File: src/rtl/pcie_phy_pkg.sv
// Shared PCIe PHY definitions: generation encodings, encoding-path selects,
// default TX word geometry and the staged TX entry layout.
package pcie_phy_pkg;

    typedef enum logic [2:0] {
        GEN1 = 3'd1,
        GEN2 = 3'd2,
        GEN3 = 3'd3,
        GEN4 = 3'd4,
        GEN5 = 3'd5
    } gen_t;

    localparam logic SEL_8B10B    = 1'b0;
    localparam logic SEL_128B130B = 1'b1;

    localparam int PHY_MASK_W = 64;
    localparam int PHY_DATA_W = 8 * PHY_MASK_W;

    typedef struct packed {
        logic                  sel;
        logic [PHY_MASK_W-1:0] mask;
        logic [PHY_DATA_W-1:0] data;
    } tx_entry;

endpackage

File: src/rtl/gen_tx_buf_ptr.sv
// Pointer, occupancy and overflow tracking for a circular elastic buffer.
// A low linkup flushes all state at the next edge; reset takes priority.
module gen_tx_buf_ptr #(
    parameter int DEPTH = 4
) (
    input  logic                     clk,
    input  logic                     reset,
    input  logic                     linkup,
    input  logic                     wr_req,
    input  logic                     rd_req,
    output logic                     wr_acc,
    output logic                     rd_acc,
    output logic [$clog2(DEPTH)-1:0] wr_ptr,
    output logic [$clog2(DEPTH)-1:0] rd_ptr,
    output logic [$clog2(DEPTH):0]   count,
    output logic                     full,
    output logic                     empty,
    output logic                     overflow
);

    localparam int AW = $clog2(DEPTH);
    localparam int CW = AW + 1;
    localparam logic [CW-1:0] DEPTH_C = DEPTH[CW-1:0];

    logic [CW-1:0] count_next;

    assign full  = (count == DEPTH_C);
    assign empty = (count == '0);

    // A read frees the head slot in the same cycle, so a full buffer can still take a write.
    assign rd_acc = linkup & ~empty & rd_req;
    assign wr_acc = linkup & wr_req & (~full | rd_acc);

    always_comb begin
        count_next = count;
        if (wr_acc & ~rd_acc)
            count_next = count + 1'b1;
        else if (rd_acc & ~wr_acc)
            count_next = count - 1'b1;
    end

    always_ff @(posedge clk) begin
        if (reset) begin
            wr_ptr   <= '0;
            rd_ptr   <= '0;
            count    <= '0;
            overflow <= 1'b0;
        end else if (!linkup) begin
            wr_ptr   <= '0;
            rd_ptr   <= '0;
            count    <= '0;
            overflow <= 1'b0;
        end else begin
            if (wr_acc)
                wr_ptr <= wr_ptr + 1'b1;
            if (rd_acc)
                rd_ptr <= rd_ptr + 1'b1;
            count <= count_next;
            if (wr_req & ~wr_acc)
                overflow <= 1'b1;
        end
    end

endmodule

File: src/rtl/gen_tx_stage_buffer.sv
// Elastic TX stage buffer between the generation controller and lane striping.
// Optional registered almost_full output is enabled by defining GEN_TX_BUF_AF_EN.
module gen_tx_stage_buffer
    import pcie_phy_pkg::*;
#(
    parameter int DEPTH    = 4,
    parameter int DATA_W   = PHY_DATA_W,
    parameter int MASK_W   = PHY_MASK_W,
    parameter int AF_LEVEL = 3
) (
    input  logic                     clk,
    input  logic                     reset,
    input  logic                     linkup,
    input  logic                     w,
    input  logic [MASK_W-1:0]        valid,
    input  logic                     sel,
    input  logic [DATA_W-1:0]        data_in,
    input  logic                     out_ready,
    output logic                     out_valid,
    output logic [DATA_W-1:0]        out_data,
    output logic [MASK_W-1:0]        out_mask,
    output logic                     out_sel,
    output logic                     full,
    output logic                     empty,
    output logic [$clog2(DEPTH):0]   count,
    output logic                     overflow
`ifdef GEN_TX_BUF_AF_EN
    ,
    output logic                     almost_full
`endif
);

    localparam int AW = $clog2(DEPTH);

    logic [DATA_W-1:0] mem_data [DEPTH];
    logic [MASK_W-1:0] mem_mask [DEPTH];
    logic              mem_sel  [DEPTH];

    logic          wr_req;
    logic          wr_acc;
    logic          rd_acc;
    logic [AW-1:0] wr_ptr;
    logic [AW-1:0] rd_ptr;

    // All-zero masks never reach the pointer logic, so they neither store nor overflow.
    assign wr_req = w & (|valid);

    gen_tx_buf_ptr #(
        .DEPTH(DEPTH)
    ) u_ptr (
        .clk      (clk),
        .reset    (reset),
        .linkup   (linkup),
        .wr_req   (wr_req),
        .rd_req   (out_ready),
        .wr_acc   (wr_acc),
        .rd_acc   (rd_acc),
        .wr_ptr   (wr_ptr),
        .rd_ptr   (rd_ptr),
        .count    (count),
        .full     (full),
        .empty    (empty),
        .overflow (overflow)
    );

    always_ff @(posedge clk) begin
        if (wr_acc) begin
            mem_data[wr_ptr] <= data_in;
            mem_mask[wr_ptr] <= valid;
            mem_sel[wr_ptr]  <= sel;
        end
    end

    // Head entry is only overwritten when rd_ptr advances in the same cycle, so a stalled output holds.
    assign out_valid = ~empty;
    assign out_data  = empty ? '0 : mem_data[rd_ptr];
    assign out_mask  = empty ? '0 : mem_mask[rd_ptr];
    assign out_sel   = empty ? SEL_8B10B : mem_sel[rd_ptr];

`ifdef GEN_TX_BUF_AF_EN
    localparam logic [AW:0] AF_THR = AF_LEVEL[AW:0];

    logic [AW:0] af_count_next;

    always_comb begin
        af_count_next = count;
        if (!linkup)
            af_count_next = '0;
        else if (wr_acc & ~rd_acc)
            af_count_next = count + 1'b1;
        else if (rd_acc & ~wr_acc)
            af_count_next = count - 1'b1;
    end

    always_ff @(posedge clk) begin
        if (reset)
            almost_full <= 1'b0;
        else
            almost_full <= (af_count_next >= AF_THR);
    end
`endif

endmodule

File: config.mk
export PLATFORM = asap7
export DESIGN_NAME = gen_tx_stage_buffer
export DESIGN_NICKNAME = d
export VERILOG_FILES = /design/src/rtl/pcie_phy_pkg.sv /design/src/rtl/gen_tx_buf_ptr.sv /design/src/rtl/gen_tx_stage_buffer.sv
export SDC_FILE = /design/constraint.sdc
export NUM_CORES = 2
export LEC_CHECK = 0
export ABC_AREA = 1
export BUFFER_PORTS_ARGS = -buffer_cell BUFx2_ASAP7_75t_R
export CORE_MARGIN = 1
export CORE_UTILIZATION = 50
export CORNER = WC
export DETAILED_ROUTE_END_ITERATION = 12
export PLACE_DENSITY_LB_ADDON = 0.1
export REMOVE_ABC_BUFFERS = 1
export SLEW_MARGIN = 20
export SYNTH_ARGS = -nofsm -noshare
export SYNTH_HDL_FRONTEND = slang
export SYNTH_HIERARCHICAL = 1
export SYNTH_MINIMUM_KEEP_SIZE = 0
export SYNTH_SLANG_ARGS = --single-unit
File: constraint.sdc
# times in ps, capacitances in fF
create_clock -name clk -period 650 [get_ports clk]
set_clock_uncertainty 10 [all_clocks]
set_input_delay 162.5 -clock clk [delete_from_list [all_inputs] [get_ports clk]]
set_output_delay 162.5 -clock clk [all_outputs]
set_load 2 [all_outputs]
-- Yosys cells after proc, flatten, opt, wreduce, memory -nomap -nowiden
Memory sizes are Yosys's and may differ from the RTL's. A register that Yosys moved wholly into a read port is not among the register bits.
Index checks and enable logic that the tools add are counted.
- add/sub/neg operators: 4
- multiply operators: 0
- div/mod/pow operators: 0
- magnitude comparators: 0
- equal/unequal tests: 1
- shift-type cells: 0
- multiplexer cells: 13
- bitwise gates (word level): 14
- reduce and logical (&&, ||, !) cells: 4
- operators by type and width (operator ; number):
    $mux 512 ; 1
    $mux 64 ; 1
    $reduce_or 64->1 ; 1
    $mux 2 ; 6
    $and 1x1->1 ; 8
    $mux 3 ; 2
    $not 1->1 ; 5
    $add 2x1->2 const B ; 2
    $add 3x1->3 const B ; 1
    $eq 3x3->1 const B ; 1
    $logic_not 3->1 ; 1
    $mux 1 ; 3
    $sub 3x1->3 const B ; 1
    $reduce_bool 2->1 ; 1
    $reduce_or 2->1 ; 1
    $or 1x1->1 ; 1
- register bits: 8
- bits in latches: 0
- memory bits (writable): 2308
- bits in read-only memories: 0
- bits of input ports: 582
- output and inout bits: 584
- memories: 3
- memory list (memory ; words ; width ; rd ports ; clocked after Yosys merged registers in ; wr ports ; line ; source):
    mem_data ; 4 ; 512 ; 1 ; 1 ; 1 ; gen_tx_stage_buffer.sv:35 ; logic [DATA_W-1:0] mem_data [DEPTH];
    mem_mask ; 4 ; 64 ; 1 ; 1 ; 1 ; gen_tx_stage_buffer.sv:36 ; logic [MASK_W-1:0] mem_mask [DEPTH];
    mem_sel ; 4 ; 1 ; 1 ; 1 ; 1 ; gen_tx_stage_buffer.sv:37 ; logic mem_sel [DEPTH];

-- Depth between registers and ports, before layout
- depth after elaboration: 10
- mapped depth: 16
- gate-level depth less buffers: 16

-- Hierarchy
Netlist, hierarchy kept.
- by module, submodules not included (module ; times used ; cells each ; area an instance (µm²) ; seq. area each (µm²)):
    gen_tx_stage_buffer ; 1 ; 10843 ; 1450.827 ; 673.013
    gen_tx_buf_ptr ; 1 ; 59 ; 6.984 ; 2.333

-- Worst setup path before layout
Ideal clock, no wire load.
- kind: input -> register
- start point: input port valid[62]
- end point: memory mem_data[2][451] (netlist name)
- data arrival time: 602.8 ps
- data required time: 611.1 ps
- setup slack: 8.3 ps
- cell stages on the path: 14
- path through: NOR2x1 NAND2x1 NOR2x1 NAND2x1 NOR2x1 AOI21x1 NAND2x1 AOI21x1 NAND2x2 NOR2x1 BUFx3 BUFx3 BUFx2 AO21x1
- longest elaborated chain between the ends: 6
- ends and longest elaborated chain (item ; line ; source):
    start: declaration ; gen_tx_stage_buffer.sv:15 ; input logic [MASK_W-1:0] valid,
    $reduce_or 64->1 ; gen_tx_stage_buffer.sv:46 ; assign wr_req = w & (|valid);
    $and 1x1->1 ; gen_tx_stage_buffer.sv:46 ;
    net wr_req ; gen_tx_stage_buffer.sv:39 ; logic wr_req;
    $and 1x1->1 (2 in series) ; gen_tx_buf_ptr.sv:32 ; assign wr_acc = linkup & wr_req & (~full | rd_acc);
    net wr_acc ; gen_tx_stage_buffer.sv:40 ; logic wr_acc;
    $mux 1 ; gen_tx_stage_buffer.sv:67 ; if (wr_acc) begin
    $mux 1 (not written as such) ; gen_tx_stage_buffer.sv:68 ; mem_data[wr_ptr] <= data_in;
    end: declaration ; gen_tx_stage_buffer.sv:35 ;
The timed path passes the listed nets, and every way through them passes these cells.

==> impl_results.md <==
* Crit Path Class: register to primary output
* CP delay by family, top: buffers and inverters
* Max Clk Rate at 1277 MHz
* Starting Density at 50.29%
* Cts bufs inserted at 138
* Crit-path cells: INVx4, BUFx6f, BUFx10, AO21x1, AO21x1, AOI21x1, BUFx2
* Non-Filler Instances at 12,670
* H-tree levels at 4
* Total stage count of the critical path at 7
* Sum Neg Setup Slack at -59,186 ps
* CP Data Required Time at 478 ps
* CTS Sinks at 2,316
* Rows at 199
* Via count at 101,500
* M3 WL at 16,770 um
* FILL cells at 14,640
* R2R Path End: mem_data[1][446]
* DP HPWL at 25,910 um
* Pin count of the biggest net entering global routing at 80
* Leakage at 22,300 nW
* GP Congestion at 0.5842
* #FFs+latches synth at 2,316
* R2R Setup Slk at 87 ps
* Routed vias/inst at 8.008
* Worst reg2reg path startpoint: u_ptr/count[0]
* Clock-pin transition on the worst setup and hold timing paths at 23 ps
* Violated checks: negative setup slack
* First-pass GRT wire length at 54,060 um
* Total Nets Final at 12,560
* Ant diodes at 0
* Vias in the first global route at 92,190
* Starting DRC count in detailed routing at 2,218
* Critical path startpoint: u_ptr/rd_ptr[1]
* Overall global routing resource usage at 13.43%
* Remaining Overflow, GRT at 0
* Routed wire length at 36,810 um
* Max clock buf depth at 4
* Crit-path slowest cell: DFFHQNx1
* Slowest stage delay, CP at 94 ps
* Count of cell types in the netlist at 24
* Final Setup Violations at 579
* Nature of the critical path startpoint: register
* Core area at 2899 sq um
* Hold Crit Class: primary input to register
* Post-Synthesis Cell Area at 1458 sq um
* Routed length per instance at 2.905 um
* Final Slew Violations at 0
* Drt first pass iters at 5
* M4 Routed Length at 4470 um
* Syn_area_per_cell at 0.1337 sq um
* Share of layout cells above drive strength 1 at 19.96%
* Dominant cells by area after synthesis: DFFHQNx1 46%, AO21x1 26%, NOR2x1 14%
* P&R area growth vs syn at 12.23%
* CP Data Arrival Time at 611 ps
* Clock latency on the worst-skew pair at 161 ps
* Buf/Inv on CP at 4
* CP endpoint: out_data[14]
* Tightest Pin Transition at 210.3 ps
* Die area at 3136 sq um
* Worst setup margin at -133.1 ps
* Final hold violations at 0
* Pwr dens at 5597 nW/um^2
* Minimum clock period at 783.1 ps
* Hold Path Cell Cnt at 2
* IO Count at 1,166
* CTS tree: built
* Area leader, netlist: DFFHQNx1
* Port buffer count at 1,165
* Crit-path most repeated cell: AO21x1
* Post-synth top area share at 46.33%
* Worst slack on hold paths at 26.30 ps
* Number of nets with antenna violations after routing at 0
* DRT M2 WL at 13,750 um
* Synth warn at 33
* Register area share after synthesis at 46.33%
* CTS root buf: BUFx16f
* Max rail drop VDD at 4.409 mV
* Die Span Y at 56.00 um
* Worst Path Max Fanout at 52
* R2R cell count at 10
* Cell count after placement at 12,400
* Residual DRC at 0
* Setup crit end kind: primary output
* Die X-Extent at 56.00 um
* Status: complete, but fails checks
* Worst relative slew slack at 34.29%
* Final period utilization at 120.5%
* Unrepaired setup endpoints after global routing: yes
* Max cap viols at 0
* Post-Syn Instances at 10,900
-- power breakdown --
| part | switching (W) | total (W) | internal, W |
|---|---|---|---|
| clock network | 0.00118 | 0.00316 | 0.00198 |
| logic | 0.000637 | 0.00153 | 0.000881 |
| registers | 0.000329 | 0.00447 | 0.00413 |
| total | 0.00215 | 0.00916 | 0.00699 |
-- placed cells by master (no fill, tap or decap), types with 3 or more instances in the layout --
master,netlist,final
BUFx2,539,1206
AND3x1,4,4
BUFx24,0,132
BUFx3,229,305
BUFx16f,0,18
NAND2x1,25,25
DFFHQNx1,2316,2316
BUFx8,0,3
AO21x2,254,254
INVx2,5,4
BUFx4f,19,47
NOR2x2,4,6
INVx4,0,4
INVx3,0,9
BUFx6f,105,262
NOR2x1,2354,2352
BUFx5,0,26
INVx1,16,13
AOI21x1,582,582
BUFx10,0,38
AO21x1,4364,4364
INVx8,0,6
BUFx4,0,4
BUFx12f,67,73
NAND2x2,4,4
NOR3x1,3,3
OA21x2,4,4
-- Yosys cell counts, drive strengths merged --
library cell and count:
AOI21 582, OR3 1, NAND3 1, OA21 4, AND3 4, OR2 1, AO21 4618, NOR2 2358
OAI21 2, NAND2 29, DFFHQN 2316, BUF 959, AND2 2, NOR3 3, INV 21, FA 1
-- worst min-delay path by stage --
stage	from	end	slack, ps
after floorplan	u_ptr/wr_ptr[1]	u_ptr/wr_ptr[1]	88
after global placement	u_ptr/wr_ptr[0]	u_ptr/wr_ptr[0]	91
after detailed placement	u_ptr/wr_ptr[0]	u_ptr/wr_ptr[0]	91
after CTS	data_in[377]	mem_data[0][377]	0.5
after global routing	data_in[65]	mem_data[2][65]	9
final	data_in[489]	mem_data[1][489]	26
-- per-layer routing --
| metal | up-vias | GRT usage, % | share of wire [%] |
|---|---|---|---|
| M7 | - | 0 | 0 |
| M6 | 0 | 0 | 0.038 |
| M5 | 22 | 4.080 | 4.9 |
| M4 | 1007 | 5.164 | 12 |
| M3 | 5619 | 25.99 | 46 |
| M2 | 55660 | 30.88 | 37 |
| M1 | 39180 | - | - |
-- registers in the layout, summed over array words and instances (netlist names) --
register,count
mem_data,2048
mem_mask,256
mem_sel,4
u_ptr/count,3
u_ptr/rd_ptr,2
u_ptr/wr_ptr,2
u_ptr/overflow,1
-- worst reg2reg max path, stage delays in order, from the launching register on --
cell      delay [ps]
DFFHQNx1          93
NAND2x2           32
BUFx2             41
NOR2x2            19
AOI21x1           43
NAND2x2           31
NOR2x2            33
BUFx6f            51
BUFx5            124
NOR2x1            29
AO21x2            41
-- final cells by class --
class	count	area [sq um]	area share (%)
multi-input cells	7606	687.2	42.00
flip-flops and latches	2316	675.3	41.28
repair buffers	1887	179.1	10.95
clock buffers	227	73.60	4.499
well taps	599	17.47	1.068
clock inverters	15	1.997	0.1221
inverters	21	1.268	0.07753
repair inverters	2	0.1750	0.01069
-- what timing repair did --
action	4_1_cts	5_1_grt
hold buffers	2	0
cloned	9	6
endpoints found under the hold margin	2	0
pin swaps	15	32
gates resized for setup	325	113
setup buffers	11	1
endpoints found under the setup margin	579	579
-- stage by stage --
stage / cell area (sq um) / utilization (%) / setup WS [ps] / power [W]
after detailed placement: 1542 / 53.22 / -112.1 / 0.006072
final: 1636 / 56.45 / -133.1 / 0.009157
after global routing: 1636 / 56.45 / -149.0 / 0.009381
after floorplan: 1363 / - / -12151 / 0.006533
after global placement: 1542 / 53.22 / -108.9 / 0.006050
after CTS: 1632 / 56.31 / -133.9 / 0.009174
-- logic make-up after synthesis --
family	Yosys count	synth area share [%]
AOI/OAI and AO/OA	5206	32.67
buffers and inverters	980	6.546
adders and majority gates	1	0.01400
DFF	2316	46.33
and+or+nand+nor	2399	14.45
Power figures use the tool's default switching activity.
